**config.mk**
```make
export PLATFORM = ihp-sg13g2
export DESIGN_NAME = wb_writer
export DESIGN_NICKNAME = d
export VERILOG_FILES = /design/src/rtl/wb_writer.sv
export SDC_FILE = /design/constraint.sdc
export NUM_CORES = 1
export LEC_CHECK = 0
export ABC_AREA = 1
export ABC_CLOCK_PERIOD_IN_PS = 1620
export BUFFER_PORTS_ARGS = -buffer_cell sg13g2_buf_2
export CORE_AREA = 24 24 209 248
export CTS_CLUSTER_SIZE = 4
export DETAILED_ROUTE_END_ITERATION = 8
export DIE_AREA = 0 0 233 272
export GPL_TIMING_DRIVEN = 0
export PLACE_DENSITY_LB_ADDON = 0.25
export SYNTH_ARGS = -nofsm -noshare
export SYNTH_HDL_FRONTEND = slang
export SYNTH_SLANG_ARGS = --single-unit
```
**constraint.sdc**
```tcl
create_clock -name clk -period 1.62 [get_ports clk]
set_input_delay 0.243 -clock clk [delete_from_list [all_inputs] [get_ports clk]]
set_output_delay 0.243 -clock clk [all_outputs]
set_load 0.02 [all_outputs]
```
**src/rtl/wb_writer.sv**
```systemverilog
// Writeback driver: merges ALU results and load returns into one register-file write per cycle.
// Latency: ALU 1 cycle; load 1 cycle when the queue is empty and no ALU result competes, else 1 + queue wait.
// Backpressure: ALU results are never stalled; load returns stall via mem_ready when the load queue is full.
//
// Ports:
//   clk, rst                          clock and asynchronous active-high reset
//   ex_valid/ex_rd/ex_data            single-cycle ALU result (highest priority)
//   mem_valid/mem_ready/mem_rd/mem_data  load return handshake into the load queue
//   issue_load_en/issue_load_rd       decoder marks a destination as pending
//   rd_addr1/rd_addr2 -> rd_pend1/2   combinational pending-load lookups
//   wb_w_en/wb_w_addr/wb_w_data       registered register-file write port
//   lq_count                          load-queue occupancy
module wb_writer #(
  parameter int XLEN     = 32,
  parameter int LQ_DEPTH = 4
) (
  input  logic                       clk,
  input  logic                       rst,
  // ALU result
  input  logic                       ex_valid,
  input  logic [4:0]                 ex_rd,
  input  logic [XLEN-1:0]            ex_data,
  // load return
  input  logic                       mem_valid,
  output logic                       mem_ready,
  input  logic [4:0]                 mem_rd,
  input  logic [XLEN-1:0]            mem_data,
  // scoreboard interface
  input  logic                       issue_load_en,
  input  logic [4:0]                 issue_load_rd,
  input  logic [4:0]                 rd_addr1,
  input  logic [4:0]                 rd_addr2,
  output logic                       rd_pend1,
  output logic                       rd_pend2,
  // register-file write port
  output logic                       wb_w_en,
  output logic [4:0]                 wb_w_addr,
  output logic [XLEN-1:0]            wb_w_data,
  output logic [$clog2(LQ_DEPTH):0]  lq_count
);

  localparam int AW = $clog2(LQ_DEPTH);
  localparam logic [AW:0] DEPTH_C = LQ_DEPTH[AW:0];

  // ------------------------------------------------------------------
  // Load queue storage and pointers. Pointers are AW bits wide so they
  // wrap modulo LQ_DEPTH for free (depth is a power of two).
  // ------------------------------------------------------------------
  logic [4:0]      lq_rd_q   [LQ_DEPTH];
  logic [XLEN-1:0] lq_data_q [LQ_DEPTH];
  logic [AW-1:0]   wr_ptr_q, wr_ptr_d;
  logic [AW-1:0]   rd_ptr_q, rd_ptr_d;
  logic [AW:0]     count_q,  count_d;

  // Scoreboard of destinations with an outstanding load.
  logic [31:0]     pend_q, pend_d;

  // Output register.
  logic            wb_en_q,   wb_en_d;
  logic [4:0]      wb_addr_q, wb_addr_d;
  logic [XLEN-1:0] wb_data_q, wb_data_d;

  // Selection and queue control.
  logic            lq_empty;
  logic            mem_xfer;
  logic            bypass;
  logic            lq_push;
  logic            lq_pop;
  logic            sel_vld;
  logic            sel_load;
  logic [4:0]      sel_rd;
  logic [XLEN-1:0] sel_data;

  // mem_ready looks only at registered occupancy so the source never sees
  // a combinational path from its own valid or from the ALU side.
  assign mem_ready = (count_q != DEPTH_C);
  assign mem_xfer  = mem_valid && mem_ready;
  assign lq_empty  = (count_q == '0);

  // A load may skip the queue only when nothing older is waiting and the
  // ALU is not using the write port; otherwise it joins the tail so that
  // loads retire strictly in arrival order.
  assign bypass  = mem_xfer && !ex_valid && lq_empty;
  assign lq_push = mem_xfer && !bypass;

  // ------------------------------------------------------------------
  // Write-source priority: ALU, then queue head, then bypassing load.
  // ------------------------------------------------------------------
  always_comb begin
    sel_vld  = 1'b0;
    sel_load = 1'b0;
    sel_rd   = '0;
    sel_data = '0;
    lq_pop   = 1'b0;
    if (ex_valid) begin
      sel_vld  = 1'b1;
      sel_rd   = ex_rd;
      sel_data = ex_data;
    end else if (!lq_empty) begin
      sel_vld  = 1'b1;
      sel_load = 1'b1;
      sel_rd   = lq_rd_q[rd_ptr_q];
      sel_data = lq_data_q[rd_ptr_q];
      lq_pop   = 1'b1;
    end else if (mem_xfer) begin
      sel_vld  = 1'b1;
      sel_load = 1'b1;
      sel_rd   = mem_rd;
      sel_data = mem_data;
    end
  end

  // ------------------------------------------------------------------
  // Queue pointer / occupancy next state.
  // ------------------------------------------------------------------
  always_comb begin
    wr_ptr_d = wr_ptr_q;
    rd_ptr_d = rd_ptr_q;
    count_d  = count_q;
    if (lq_push) begin
      wr_ptr_d = wr_ptr_q + 1'b1;
    end
    if (lq_pop) begin
      rd_ptr_d = rd_ptr_q + 1'b1;
    end
    case ({lq_push, lq_pop})
      2'b10:   count_d = count_q + 1'b1;
      2'b01:   count_d = count_q - 1'b1;
      default: count_d = count_q;
    endcase
  end

  // ------------------------------------------------------------------
  // Scoreboard next state. The clear is applied first so that a new
  // issue to the same register on the same edge leaves it pending.
  // ------------------------------------------------------------------
  always_comb begin
    pend_d = pend_q;
    if (sel_load && (sel_rd != 5'd0)) begin
      pend_d[sel_rd] = 1'b0;
    end
    if (issue_load_en && (issue_load_rd != 5'd0)) begin
      pend_d[issue_load_rd] = 1'b1;
    end
    pend_d[0] = 1'b0;
  end

  // ------------------------------------------------------------------
  // Output register next state. Writes to x0 are consumed but never
  // presented; address/data only move when a real write is issued.
  // ------------------------------------------------------------------
  always_comb begin
    wb_en_d   = sel_vld && (sel_rd != 5'd0);
    wb_addr_d = wb_addr_q;
    wb_data_d = wb_data_q;
    if (wb_en_d) begin
      wb_addr_d = sel_rd;
      wb_data_d = sel_data;
    end
  end

  // ------------------------------------------------------------------
  // Sequential state.
  // ------------------------------------------------------------------
  always_ff @(posedge clk or posedge rst) begin
    if (rst) begin
      wr_ptr_q  <= '0;
      rd_ptr_q  <= '0;
      count_q   <= '0;
      pend_q    <= '0;
      wb_en_q   <= 1'b0;
      wb_addr_q <= '0;
      wb_data_q <= '0;
    end else begin
      wr_ptr_q  <= wr_ptr_d;
      rd_ptr_q  <= rd_ptr_d;
      count_q   <= count_d;
      pend_q    <= pend_d;
      wb_en_q   <= wb_en_d;
      wb_addr_q <= wb_addr_d;
      wb_data_q <= wb_data_d;
    end
  end

  // Queue payload needs no reset: an entry is only read once the
  // occupancy (which is reset) says it has been written.
  always_ff @(posedge clk) begin
    if (lq_push) begin
      lq_rd_q[wr_ptr_q]   <= mem_rd;
      lq_data_q[wr_ptr_q] <= mem_data;
    end
  end

  // ------------------------------------------------------------------
  // Outputs.
  // ------------------------------------------------------------------
  assign rd_pend1  = pend_q[rd_addr1];
  assign rd_pend2  = pend_q[rd_addr2];
  assign wb_w_en   = wb_en_q;
  assign wb_w_addr = wb_addr_q;
  assign wb_w_data = wb_data_q;
  assign lq_count  = count_q;

endmodule

```
* Word level (Yosys, flattened, before mapping) *
Memory sizes are Yosys's and may differ from the RTL's.
Index checks and enable logic that the tools add are counted.

cells by class
  $add $sub $neg = 4
  order comparisons = 6
  equal/unequal tests = 3
  multiplexer cells = 25
  bitwise operators = 3
  reduce and logical (&&, ||, !) cells = 15

operators with widths
  cell                                                                                  count
  32-bit 2-to-1 mux                                                                     5
  32-bit bitwise AND                                                                    1
  32-bit NOT                                                                            1
  32-bit OR                                                                             1
  5-bit by 6-bit less-than comparator with 1-bit output (second input constant)         4
  5-bit 2-to-1 mux                                                                      3
  1-bit 2-to-1 mux                                                                      12
  1-bit binary-select mux with 5-bit select                                             2
  1-bit demux with 5-bit select                                                         2
  5-bit by 1-bit greater-or-equal comparator with 1-bit output (second input constant)  2
  5-bit nonzero test                                                                    2
  1-bit logical AND                                                                     9
  3-bit case mux with 2 select lines                                                    1
  2-bit by 1-bit adder with 2-bit output (second input constant)                        2
  3-bit by 1-bit adder with 3-bit output (second input constant)                        1
  3-bit zero test                                                                       1
  3-bit inequality test (second input constant)                                         1
  3-bit by 1-bit subtractor with 3-bit output (second input constant)                   1
  2-bit by 1-bit == test with 1-bit output (second input constant)                      1
  2-bit == test (second input constant)                                                 1
  1-bit zero test                                                                       2
  2-bit nonzero test                                                                    1

storage, ports and cells
  register bits after elaboration = 76
  memory bits (writable) = 148
  input bits = 94
  memories = 2

memory list
  memory     depth  bits a word  rd ports  clocked after memory_dff  wr ports  RTL line  text
  lq_data_q  4      32           1         0                         1         50        logic [XLEN-1:0] lq_data_q [LQ_DEPTH];
  lq_rd_q    4      5            1         0                         1         49        logic [4:0] lq_rd_q [LQ_DEPTH];

* Logic depth before layout (Yosys ltp) *
Gate-level depths: netlist (run 1).

  depth after elaboration = 14
  depth in mapped cells = 13
  depth with buffers taken out = 12

* Worst setup path after synthesis (run 1) *
Ideal clock, no wire load.

  kind = input port to output port
  from = input port rd_addr1[2]
  to = output port rd_pend1
  data arrival time = 1.058 ns
  setup slack = 0.319 ns
  stages on the path = 9
  path buffers = 3
  path through = buf_1 -> buf_1 -> buf_2 -> a21oi_1 -> o21ai_1 -> nand3_1 -> nand3_1 -> nand3_1 -> nand2_1

between the ends
  word-level cells in the longest chain between the ends = 2

ends and longest elaborated chain
  element                                    RTL line  text
  from (decl)                                31        input logic [4:0] rd_addr1,
  1-bit binary-select mux with 5-bit select  197       assign rd_pend1 = pend_q[rd_addr1];
  1-bit 2-to-1 mux (not written as such)     197
  to (decl)                                  33        output logic rd_pend1,

Every way passes these cells. The select of a mux whose other input is x is not followed.

* Worst setup path in the final report (run 1) *
  from = register count_q[1], in the netlist lq_count[1]
  to = register wb_data_q[0], in the netlist wb_w_data[0]

between the ends
  word-level cells in the longest chain between the ends = 7

ends and longest elaborated chain
  element                 RTL line  text
  from (decl)             53        logic [AW:0] count_q, count_d;
  from (signal assigned)  177       count_q <= count_d;
  3-bit inequality test   76        assign mem_ready = (count_q != DEPTH_C);
  1-bit logical AND       77        assign mem_xfer = mem_valid && mem_ready;
  5-bit 2-to-1 mux        105       end else if (mem_xfer) begin
  5-bit 2-to-1 mux        99        end else if (!lq_empty) begin
  5-bit 2-to-1 mux        95        if (ex_valid) begin
  5-bit nonzero test      153       wb_en_d = sel_vld && (sel_rd != 5'd0);
  1-bit logical AND (*)   153
  via wb_en_d             59        logic wb_en_q, wb_en_d;
  to (signal assigned)    181       wb_data_q <= wb_data_d;
  to (decl)               61        logic [XLEN-1:0] wb_data_q, wb_data_d;

Mark *: on every way through the listed nets, which the timed path passes. The rest lies on a longest branch.
A chain may end at the register's enable or synchronous reset.

==> impl_metrics.tcl, run 1 <==
set metrics [dict create \
    status "complete, no violations" \
    crit_fanout 8 \
    areaGrowthSynthToFinish_pct 31.7 \
    drtIter0Drc 1007 \
    critPathLaunch "lq_count[1]" \
    pre_cts_ws_ns -0.639 \
    timing.fmax_ghz 0.638 \
    dp_hpwl_um 45700 \
    h-tree-depth 3 \
    ant_nets 0 \
    maxCapViolCount 0 \
    insertion_delay_ns 0.33 \
    fin_tns_setup_ns 0 \
    grt_overflow 0 \
    grt_pass1_wl_um 86500 \
    drt-metal2-wl_um 27700 \
    whs_path_depth 3 \
    drv_fanout 0 \
    post-route-util_pct 69.4 \
    cts_buffer_depth 3 \
    diodes 0 \
    grt_pass1_vias 11598 \
    vdd_ir_drop_max_mv 13.6 \
    cts_root_buf "buf_8" \
    cts_tree "built" \
    die_h_um 272 \
    fin_crit_sh_pct 96.8 \
    ys_seq_elements 224 \
    synth.top_cell.area_share_pct 51.4 \
    worstMarginPinSlew_ns 0.429 \
    core_area_um2 40500 \
    clk_pin_slew_ns 0.02 \
    hold_class "primary input to flop" \
    clkSinkCount 224 \
    hold_violations 0 \
    netlist_top_cells_area "dfrbpq_1 51%, nand2_1 14%, o21ai_1 11%, a21oi_1 3.8%, nand3_1 3.6%" \
    drive_gt1_share_pct 20.2 \
    via_per_inst 6.18 \
    slew_viol_final 0 \
    arrival_ns 1.77 \
    firstDrtPassIters 4 \
    grt_max_degree 9 \
    finalCriticalPeriod_ns 1.57 \
    wire_per_inst_um 30.6 \
    rsz0062_at_grt "yes" \
    setup_violations 0 \
    fp-row-count 58 \
    synth.cell_area_um2 21300 \
    start_kind "flop" \
    antenna_found_initial 0 \
    well_tap_count 0 \
    cts_buffers 65 \
    rr_startpoint "lq_count[1]" \
    cp_data_required_time_ns 1.82 \
    worst_slack_ns 0.0515 \
    port_buffers 133 \
    start_util_pct 52.7 \
    leakage_uw 0.989 \
    critPathKind "flop to flop" \
    synth_warnings 1 \
    synthDistinctLibCells 29 \
    r2r_cells 14 \
    synth_flop_cell "dfrbpq_1" \
    top_layer "Metal5" \
    fin_worst_skew_ns 0.00709 \
    fin_area_um2 28100 \
    routabilityCongestion 0.551 \
    ys_seq_area_share_pct 51.4 \
    whs_ns 0.157 \
    vias 11977 \
    route.metal3.wl_um 25300 \
    design.portCount 138 \
    grt_use_total_pct 12.1 \
    r2r_slack_ns 0.05 \
    end_kind "flop" \
    netlist_instances 1467 \
    r2r-end "wb_w_data[0]" \
    yosysTopAreaCell "dfrbpq_1" \
    drc_errors 0 \
    cp-endpoint "wb_w_data[0]" \
    pwr_density_cell_nw_per_um2 986 \
    dieArea_um2 63400 \
    slew-limit-headroom_pct 82.9 \
    avgSynthCellArea_um2 14.5 \
    dr_wl_metal4_um 6320 \
    postPlaceCellArea_um2 24400 \
    wl_um 59300 \
    die_w_um 233 \
    final_nets 2034 \
]
==> per-stage QoR <==
step           total power, uW  instances
3_5_place_dp             19100       1850
4_1_cts                  27000       1930
6_report                 27700       1938
5_1_grt                  28900       1938
2_1_floorplan            16200       1614
3_3_place_gp             18400       1747
==> sequential cells by signal, summed over array words and instances, names as in the netlist <==
| signal | cells |
|---|---|
| lq_count | 3 |
| lq_data_q | 128 |
| lq_rd_q | 20 |
| pend_q | 31 |
| rd_ptr_q | 2 |
| wb_w_addr | 5 |
| wb_w_data | 32 |
| wb_w_en | 1 |
| wr_ptr_q | 2 |
==> cells in the final DEF (no fill, tap or decap), types with 7 or more instances in the layout <==
master    instances
o21ai_1         254
nor2b_1           7
nand2_1         417
buf_2           202
nor2_1           20
nand3_1          84
dfrbpq_1        220
tiehi           148
inv_1           131
buf_8            35
a21oi_1          88
buf_16           65
buf_4            22
nand2_2          39
a22oi_1          13
nand4_1          37
nand2b_1          8
buf_1           102
==> cells in the mapped netlist (2+ instances only) <==
master and n:
nor2_2 6, nor2b_1 11, o21ai_1 254, nor4_1 4, a21oi_1 90, buf_2 30
nor2_1 20, nand2_1 423, a22oi_1 13, buf_4 9, inv_2 2, inv_1 132
buf_8 11, nand4_1 37, xnor2_1 5, nand2_2 33, nand2b_1 8, nor3_2 6
nand3_1 84, buf_1 52, dfrbpq_1 224, nor3_1 6
==> cell type report <==
cell class	count	area [um^2]
Sequential cell	224	11000
Clock buffer	65	2750
Tie cell	148	1070
Fill cell	1954	12400
Timing Repair Buffer	260	2790
Inverter	136	771
Multi-Input combinational cell	1004	8610
Buffer	101	1120
==> per-layer routing <==
layer | track usage, % | vias up
Metal4 | 1.56 | 8
Metal5 | 0 | -
Metal2 | 30.2 | 5476
Metal1 | - | 5810
Metal3 | 18.2 | 683
==> power by group <==
| part | switching [uW] | total (uW) | internal (uW) |
|---|---|---|---|
| Sequential | 981 | 12000 | 11000 |
| Combinational | 4960 | 8240 | 3270 |
| Clock | 2090 | 7460 | 5370 |
==> cell families (layout without fill, tap and decap cells) <==
| group | after synthesis | in the layout | synth area share [%] |
|---|---|---|---|
| buffers and inverters | 238 | 562 | 8.44 |
| xor gates and xnor gates | 5 | 5 | 0.340 |
| and+or+nand+nor | 641 | 641 | 24.4 |
| AOI/OAI and AO/OA | 358 | 358 | 15.4 |
| other | 1 | 148 | 0.0340 |
| DFF | 224 | 224 | 51.4 |
==> worst min-delay path by stage <==
stage | startpoint | endpoint
floorplan | lq_rd_q[2][4] | lq_rd_q[2][4]
global placement | lq_rd_q[2][2] | lq_rd_q[2][2]
detailed placement | pend_q[12] | pend_q[12]
CTS | mem_data[8] | lq_data_q[0][8]
global route | mem_data[27] | lq_data_q[0][27]
finish | mem_data[16] | lq_data_q[1][16]
==> critical path: stages (launching register included) <==
cell	delay, ns
dfrbpq_2	0.20
nor3_2	0.17
nor2_2	0.07
buf_4	0.09
buf_8	0.09
nand3_1	0.05
nor2b_2	0.13
buf_8	0.09
buf_8	0.08
nand3_1	0.09
buf_4	0.12
buf_8	0.09
buf_16	0.08
nand2_2	0.03
nand2_1	0.06
==> repair_timing <==
action,4_1_cts,5_1_grt
setup endpoints to repair,186,183
setup buffers,16,12
pin swaps,12,22
resized for setup,85,68
hold buffers,0,0
(Power assumes the default switching activity.)
==> inputs of run 2 (changes only) <==
==> config.mk (replaced) <==
export PLATFORM = ihp-sg13g2
export DESIGN_NAME = wb_writer
export DESIGN_NICKNAME = d
export VERILOG_FILES = /design/src/rtl/wb_writer.sv
export SDC_FILE = /design/constraint.sdc
export NUM_CORES = 1
export LEC_CHECK = 0
export ABC_CLOCK_PERIOD_IN_PS = 1620
export BUFFER_PORTS_ARGS = -buffer_cell sg13g2_buf_2
export CORE_AREA = 24 24 205 244
export CTS_CLUSTER_SIZE = 4
export DETAILED_ROUTE_END_ITERATION = 8
export DIE_AREA = 0 0 229 268
export GPL_TIMING_DRIVEN = 0
export PLACE_DENSITY_LB_ADDON = 0.12
export SYNTH_ARGS = -nofsm -noshare
export SYNTH_HDL_FRONTEND = slang
export SYNTH_SLANG_ARGS = --single-unit
==> impl_metrics.tcl, run 2 <==
set metrics [dict create \
    slowest_stage "mux2_1" \
    grt_max_degree 9 \
    cpLargestDelayFamily "buffers and inverters" \
    cts_root_buf "buf_8" \
    clockPowerShare_pct 26.6 \
    post-route-util_pct 70.3 \
    internal_power_uw 21400 \
    areaGrowthSynthToFinish_pct 33.8 \
    hold_violations 0 \
    firstDrtPassIters 4 \
    dieArea_um2 61400 \
    path_cells "buf_8, nor3_2, buf_4, buf_16, mux2_1, o21ai_1, nand4_1, buf_4, buf_16, buf_16, buf_2, buf_16, mux2_1" \
    power_frac_comb_pct 30.0 \
    netlist_instances 898 \
    grt_use_total_pct 9.60 \
    whs_ns 0.144 \
    ys_top_cells_by_count "224 x dfrbpq_1, 186 x mux2_1, 77 x nand2_1" \
    violations "negative setup slack" \
    layout_common_cells "220 x dfrbpq_1, 186 x mux2_1, 167 x buf_2" \
    yosysTopAreaCell "dfrbpq_1" \
    crit_buf_inv 8 \
    well_tap_count 0 \
    netlist_top_cells_area "dfrbpq_1 54%, mux2_1 16%, mux4_1 10%, nand2_1 2.7%, o21ai_1 2.1%" \
    cts_hold_buf 0 \
    grt_overflow 0 \
    ys_seq_area_share_pct 53.5 \
    grt_pass1_vias 8936 \
    cts_buffers 65 \
    status "complete, but fails checks" \
    core_area_um2 39000 \
    via_per_inst 6.04 \
    maxCapViolCount 0 \
    design.portCount 138 \
    grt_pass1_wl_um 66800 \
    leakage_uw 0.974 \
    end_kind "flop" \
    synth.cell_area_um2 20500 \
    arrival_ns 2.00 \
    fp-row-count 57 \
    cts_buffer_depth 3 \
    drv_fanout 0 \
    ant_nets 0 \
    pwr_density_cell_nw_per_um2 1020 \
    port_buffers 131 \
    crit_fanout 7 \
    dp_hpwl_um 34000 \
    power_frac_seq_pct 43.4 \
    worst_slack_ns -0.175 \
    synthDistinctLibCells 32 \
    hold_class "primary input to flop" \
    vias 8244 \
    wire_per_inst_um 33.4 \
    critPathKind "flop to flop" \
    drtIter0Drc 361 \
    switching_share_pct 23.6 \
    synth_most_common_cell "dfrbpq_1" \
    clk_pin_slew_ns 0.02 \
    p_switching_uw 6610 \
    fillers 1625 \
    clkSinkCount 224 \
    timing.fmax_ghz 0.557 \
    cp_data_required_time_ns 1.83 \
    setup_violations 46 \
    final_nets 1460 \
    h-tree-depth 3 \
    critical_path.most_common_cell "buf_16" \
    avgSynthCellArea_um2 22.8 \
    finalCriticalPeriod_ns 1.79 \
    layout_commonest_cell "dfrbpq_1" \
    vdd_ir_drop_max_mv 15.6 \
    die_w_um 229 \
    die_h_um 268 \
    drive_gt1_share_pct 24.5 \
    routabilityCongestion 0.520 \
    largest_register "lq_data_q" \
    worstMarginPinSlew_ns 0.421 \
    slowest_delay_ns 0.20 \
    antenna_found_initial 0 \
    synth_flop_cell "dfrbpq_1" \
    slew_viol_final 0 \
    fin_crit_sh_pct 111 \
    fin_worst_skew_ns 0.00594 \
    slew-limit-headroom_pct 83.2 \
    diodes 0 \
    synth_warnings 1 \
    drc_errors 0 \
    cts_tree "built" \
    synth.top_cell.area_share_pct 53.5 \
    insertion_delay_ns 0.33 \
    start_util_pct 52.6 \
    ys_seq_elements 224 \
    start_kind "flop" \
    rsz0062_at_grt "yes" \
    largest_register_ffs 128 \
    wl_um 45500 \
]
[run 2: cell count changes after synthesis, moves of 36 or more]
cell,change
nand3_1,-50
inv_1,-93
nand2_1,-346
mux2_1,+186
o21ai_1,-206
a21oi_1,-53
nand4_1,-36
mux4_1,+55
[run 2: metrics by stage]
step | setup WS (ns) | power [uW] | setup TNS (ns) | cells | cell area, um^2
after floorplan | 0.114 | 17400 | 0 | 1045 | 21600
after global placement | -0.116 | 19200 | -2.45 | 1176 | 22800
after detailed placement | -1.34 | 19700 | -123.01 | 1253 | 23300
after CTS | -0.213 | 27700 | -6.67 | 1348 | 26800
after global routing | -0.290 | 29200 | -11.10 | 1364 | 27400
final | -0.175 | 28000 | -4.72 | 1364 | 27400
[run 2: what timing repair did]
item | 4_1_cts | 5_1_grt
resized for setup | 93 | 71
setup buffers | 35 | 22
endpoints found under the setup margin | 190 | 163
pin swaps | 9 | 10
[run 2: cells by family (layout without fill, tap and decap cells)]
| logic type | count (synthesis) | in the layout | share of synthesized area [%] |
|---|---|---|---|
| AOI/OAI and AO/OA | 118 | 118 | 5.81 |
| xor gates and xnor gates | 4 | 4 | 0.283 |
| buffers and inverters | 115 | 434 | 5.27 |
| DFF | 224 | 224 | 53.5 |
| muxes | 242 | 242 | 26.8 |
| other | 1 | 148 | 0.0354 |
| and+or+nand+nor | 194 | 194 | 8.27 |
[run 2: path summary, 6_finish.rpt]
path                       slack (ns)  cells after the start         start             to
setup / recovery                -0.17                     13   lq_count[0]  wb_w_data[19]
hold / removal                   0.14                      2     mem_rd[0]  lq_rd_q[3][0]
setup reg to reg                -0.17                     13   lq_count[0]  wb_w_data[19]
hold reg to reg                  0.29                      2  wb_w_addr[4]   wb_w_addr[4]
max in group asynchronous        0.65                      5           rst     pend_q[31]
min in group asynchronous        0.42                      3           rst  wb_w_data[12]
[run 2: area by class of cell]
class                      count  area, um^2  share of cell area [%]
multi-input combinational    558        8790                    32.1
inverter                      39         214                   0.781
timing repair buffer         262        2760                    10.1
buffer                        68         849                    3.10
tie                          148        1070                    3.92
clock buffer                  65        2750                    10.0
sequential                   224       11000                    40.1
[run 2: power groups by stage]
stage | Sequential [uW] | Combinational, uW | Clock, uW
final | 12200 | 8410 | 7460
after global routing | 12400 | 9030 | 7710
after CTS | 12200 | 7990 | 7480
after detailed placement | 12200 | 7450 | 0
after global placement | 12200 | 7030 | 0
after floorplan | 12100 | 5260 | 0
[run 2: layer usage]
metal,wire length [um],GRT usage (%),vias up
Metal1,-,-,4298
Metal3,19900,15.2,168
Metal5,0,0,-
Metal4,1510,0.274,0
Metal2,24100,23.7,3778
==> inputs of run 3 (changes only) <==
--- a/config.mk
+++ b/config.mk
@@ -5,12 +5,14 @@
 export SDC_FILE = /design/constraint.sdc
 export NUM_CORES = 1
 export LEC_CHECK = 0
-export ABC_CLOCK_PERIOD_IN_PS = 1620
+export ABC_AREA = 1
+export ABC_CLOCK_PERIOD_IN_PS = 1900
 export BUFFER_PORTS_ARGS = -buffer_cell sg13g2_buf_2
-export CORE_AREA = 24 24 205 244
+export CAP_MARGIN = 40
+export CORE_AREA = 24 24 199 237
 export CTS_CLUSTER_SIZE = 4
 export DETAILED_ROUTE_END_ITERATION = 8
-export DIE_AREA = 0 0 229 268
+export DIE_AREA = 0 0 223 261
 export GPL_TIMING_DRIVEN = 0
 export PLACE_DENSITY_LB_ADDON = 0.12
 export SYNTH_ARGS = -nofsm -noshare
==> constraint.sdc (replaced) <==
create_clock -name clk -period 1.9 [get_ports clk]
set_input_delay 0.285 -clock clk [delete_from_list [all_inputs] [get_ports clk]]
set_output_delay 0.285 -clock clk [all_outputs]
set_load 0.02 [all_outputs]
==> impl_metrics.tcl, run 3 (synthesized netlist as in run 1, its figures left out) <==
set metrics [dict create \
    status "complete, no violations" \
    wire_per_inst_um 30.0 \
    slew-limit-headroom_pct 82.5 \
    slowest_delay_ns 0.19 \
    drive_gt1_share_pct 17.3 \
    die_w_um 223 \
    fin_worst_skew_ns 0.00679 \
    finalCriticalPeriod_ns 1.82 \
    ant_nets 0 \
    firstDrtPassIters 7 \
    port_buffers 133 \
    stdcell_count 1915 \
    timing.fmax_ghz 0.549 \
    fin_crit_sh_pct 96.0 \
    end_kind "flop" \
    largest_register "lq_data_q" \
    pwr_density_cell_nw_per_um2 839 \
    slowest_stage "nand3_1" \
    cts_tree "built" \
    leakage_uw 0.768 \
    clk_pin_slew_ns 0.02 \
    critPathKind "flop to flop" \
    dp.cells 1849 \
    hold_class "primary input to flop" \
    grt_use_total_pct 12.9 \
    layout_common_cells "422 x nand2_1, 254 x o21ai_1, 223 x dfrbpq_1" \
    final_nets 2011 \
    worst_slack_ns 0.0769 \
    grt_pass1_wl_um 84900 \
    dp_hpwl_um 44500 \
    post-route-util_pct 74.9 \
    worstMarginPinSlew_ns 0.438 \
    path_cells "buf_8, buf_2, buf_2, buf_2, buf_2, buf_2, buf_1, buf_4, o21ai_1, nand3_1, nand3_1, nand2_2, nand2_1" \
    routabilityCongestion 0.542 \
    h-tree-depth 3 \
    start_kind "flop" \
    grt_overflow 0 \
    hold_violations 0 \
    diodes 0 \
    areaGrowthSynthToFinish_pct 27.5 \
    largest_register_ffs 128 \
    maxCapViolCount 0 \
    antenna_found_initial 0 \
    insertion_delay_ns 0.33 \
    cts_buffer_depth 3 \
    setup_violations 0 \
    grt_max_degree 9 \
    layout_commonest_cell "nand2_1" \
    cts_buffers 65 \
    slew_viol_final 0 \
    start_util_pct 58.8 \
    die_h_um 261 \
    vdd_ir_drop_max_mv 16.5 \
    design.portCount 138 \
    crit_fanout 8 \
    drc_errors 0 \
    cts_hold_buf 0 \
    clkSinkCount 224 \
    dieArea_um2 58200 \
    fp-row-count 55 \
    well_tap_count 0 \
    wl_um 57500 \
    via_per_inst 6.19 \
    grt_pass1_vias 11410 \
    core_area_um2 36300 \
    vias 11856 \
    cts_root_buf "buf_8" \
    drtIter0Drc 946 \
    arrival_ns 2.03 \
    drv_fanout 0 \
    pre_cts_ws_ns -0.539 \
    cp_data_required_time_ns 2.10 \
    critical_path.most_common_cell "buf_2" \
]
-- run 3: cell count changes in the layout (fill, tap and decap cells not counted), sizes merged, moves of 54 or more --
cell	change
nand2	+379
o21ai	+206
mux2	-187
inv	+97
mux4	-55
a21oi	+54
-- run 3: layer usage --
metal	wire length, um	GRT usage, %	share of wire, %	up-vias
Metal2	27800	32.2	48	5425
Metal5	93	0	0.16	-
Metal1	-	-	-	5760
Metal4	5560	1.83	9.7	20
Metal3	24000	19.1	42	651
-- run 3: layout make-up --
| cell class | count | area (um^2) |
|---|---|---|
| tie | 148 | 1070 |
| fill | 1654 | 9110 |
| sequential | 224 | 11000 |
| timing repair buffer | 236 | 2040 |
| multi-input combinational | 1004 | 8560 |
| inverter | 136 | 762 |
| buffer | 102 | 1050 |
| clock buffer | 65 | 2750 |
-- run 3: final timing paths --
| check | cells past startpoint | start | end | slack (ns) |
|---|---|---|---|---|
| setup reg to reg | 13 | rd_ptr_q[0] | wb_w_data[17] | 0.08 |
| min in group asynchronous | 4 | rst | pend_q[30] | 0.50 |
| hold / removal | 3 | mem_data[15] | lq_data_q[3][15] | 0.21 |
| max in group asynchronous | 5 | rst | wb_w_data[24] | 0.98 |
| setup / recovery | 13 | rd_ptr_q[0] | wb_w_data[17] | 0.08 |
| hold reg to reg | 2 | pend_q[9] | pend_q[9] | 0.29 |
-- run 3: stage by stage --
| stage | cell area, um^2 | total power [uW] | hold slack [ns] | setup TNS [ns] |
|---|---|---|---|---|
| 6_report | 27200 | 22800 | 0.211 | 0 |
| 5_1_grt | 27200 | 23800 | 0.184 | -0.00453 |
| 4_1_cts | 27200 | 22700 | 0.190 | 0 |
| 3_5_place_dp | 24400 | 16200 | 0.279 | -12.65 |
| 3_3_place_gp | 23600 | 15700 | 0.277 | -33.15 |
| 2_1_floorplan | 22400 | 13800 | 0.265 | 0 |
-- run 3: power by group --
group | switching, uW | total [uW] | internal, uW
logic | 4060 | 6250 | 2190
registers | 818 | 10200 | 9400
clock network | 1790 | 6370 | 4580
total | 6660 | 22800 | 16200
-- run 3: repair_timing --
item,in CTS,in global routing
resized for setup,16,23
endpoints found under the setup margin,38,149
setup buffers,1,0
pin swaps,1,3
-- run 3: critical path, delay by kind of cell (launching register included) --
kind / cells / cell delay [ns]
flops: 1 / 0.18
compound gates: 1 / 0.09
buf+inv: 8 / 1.07
simple gates: 4 / 0.36
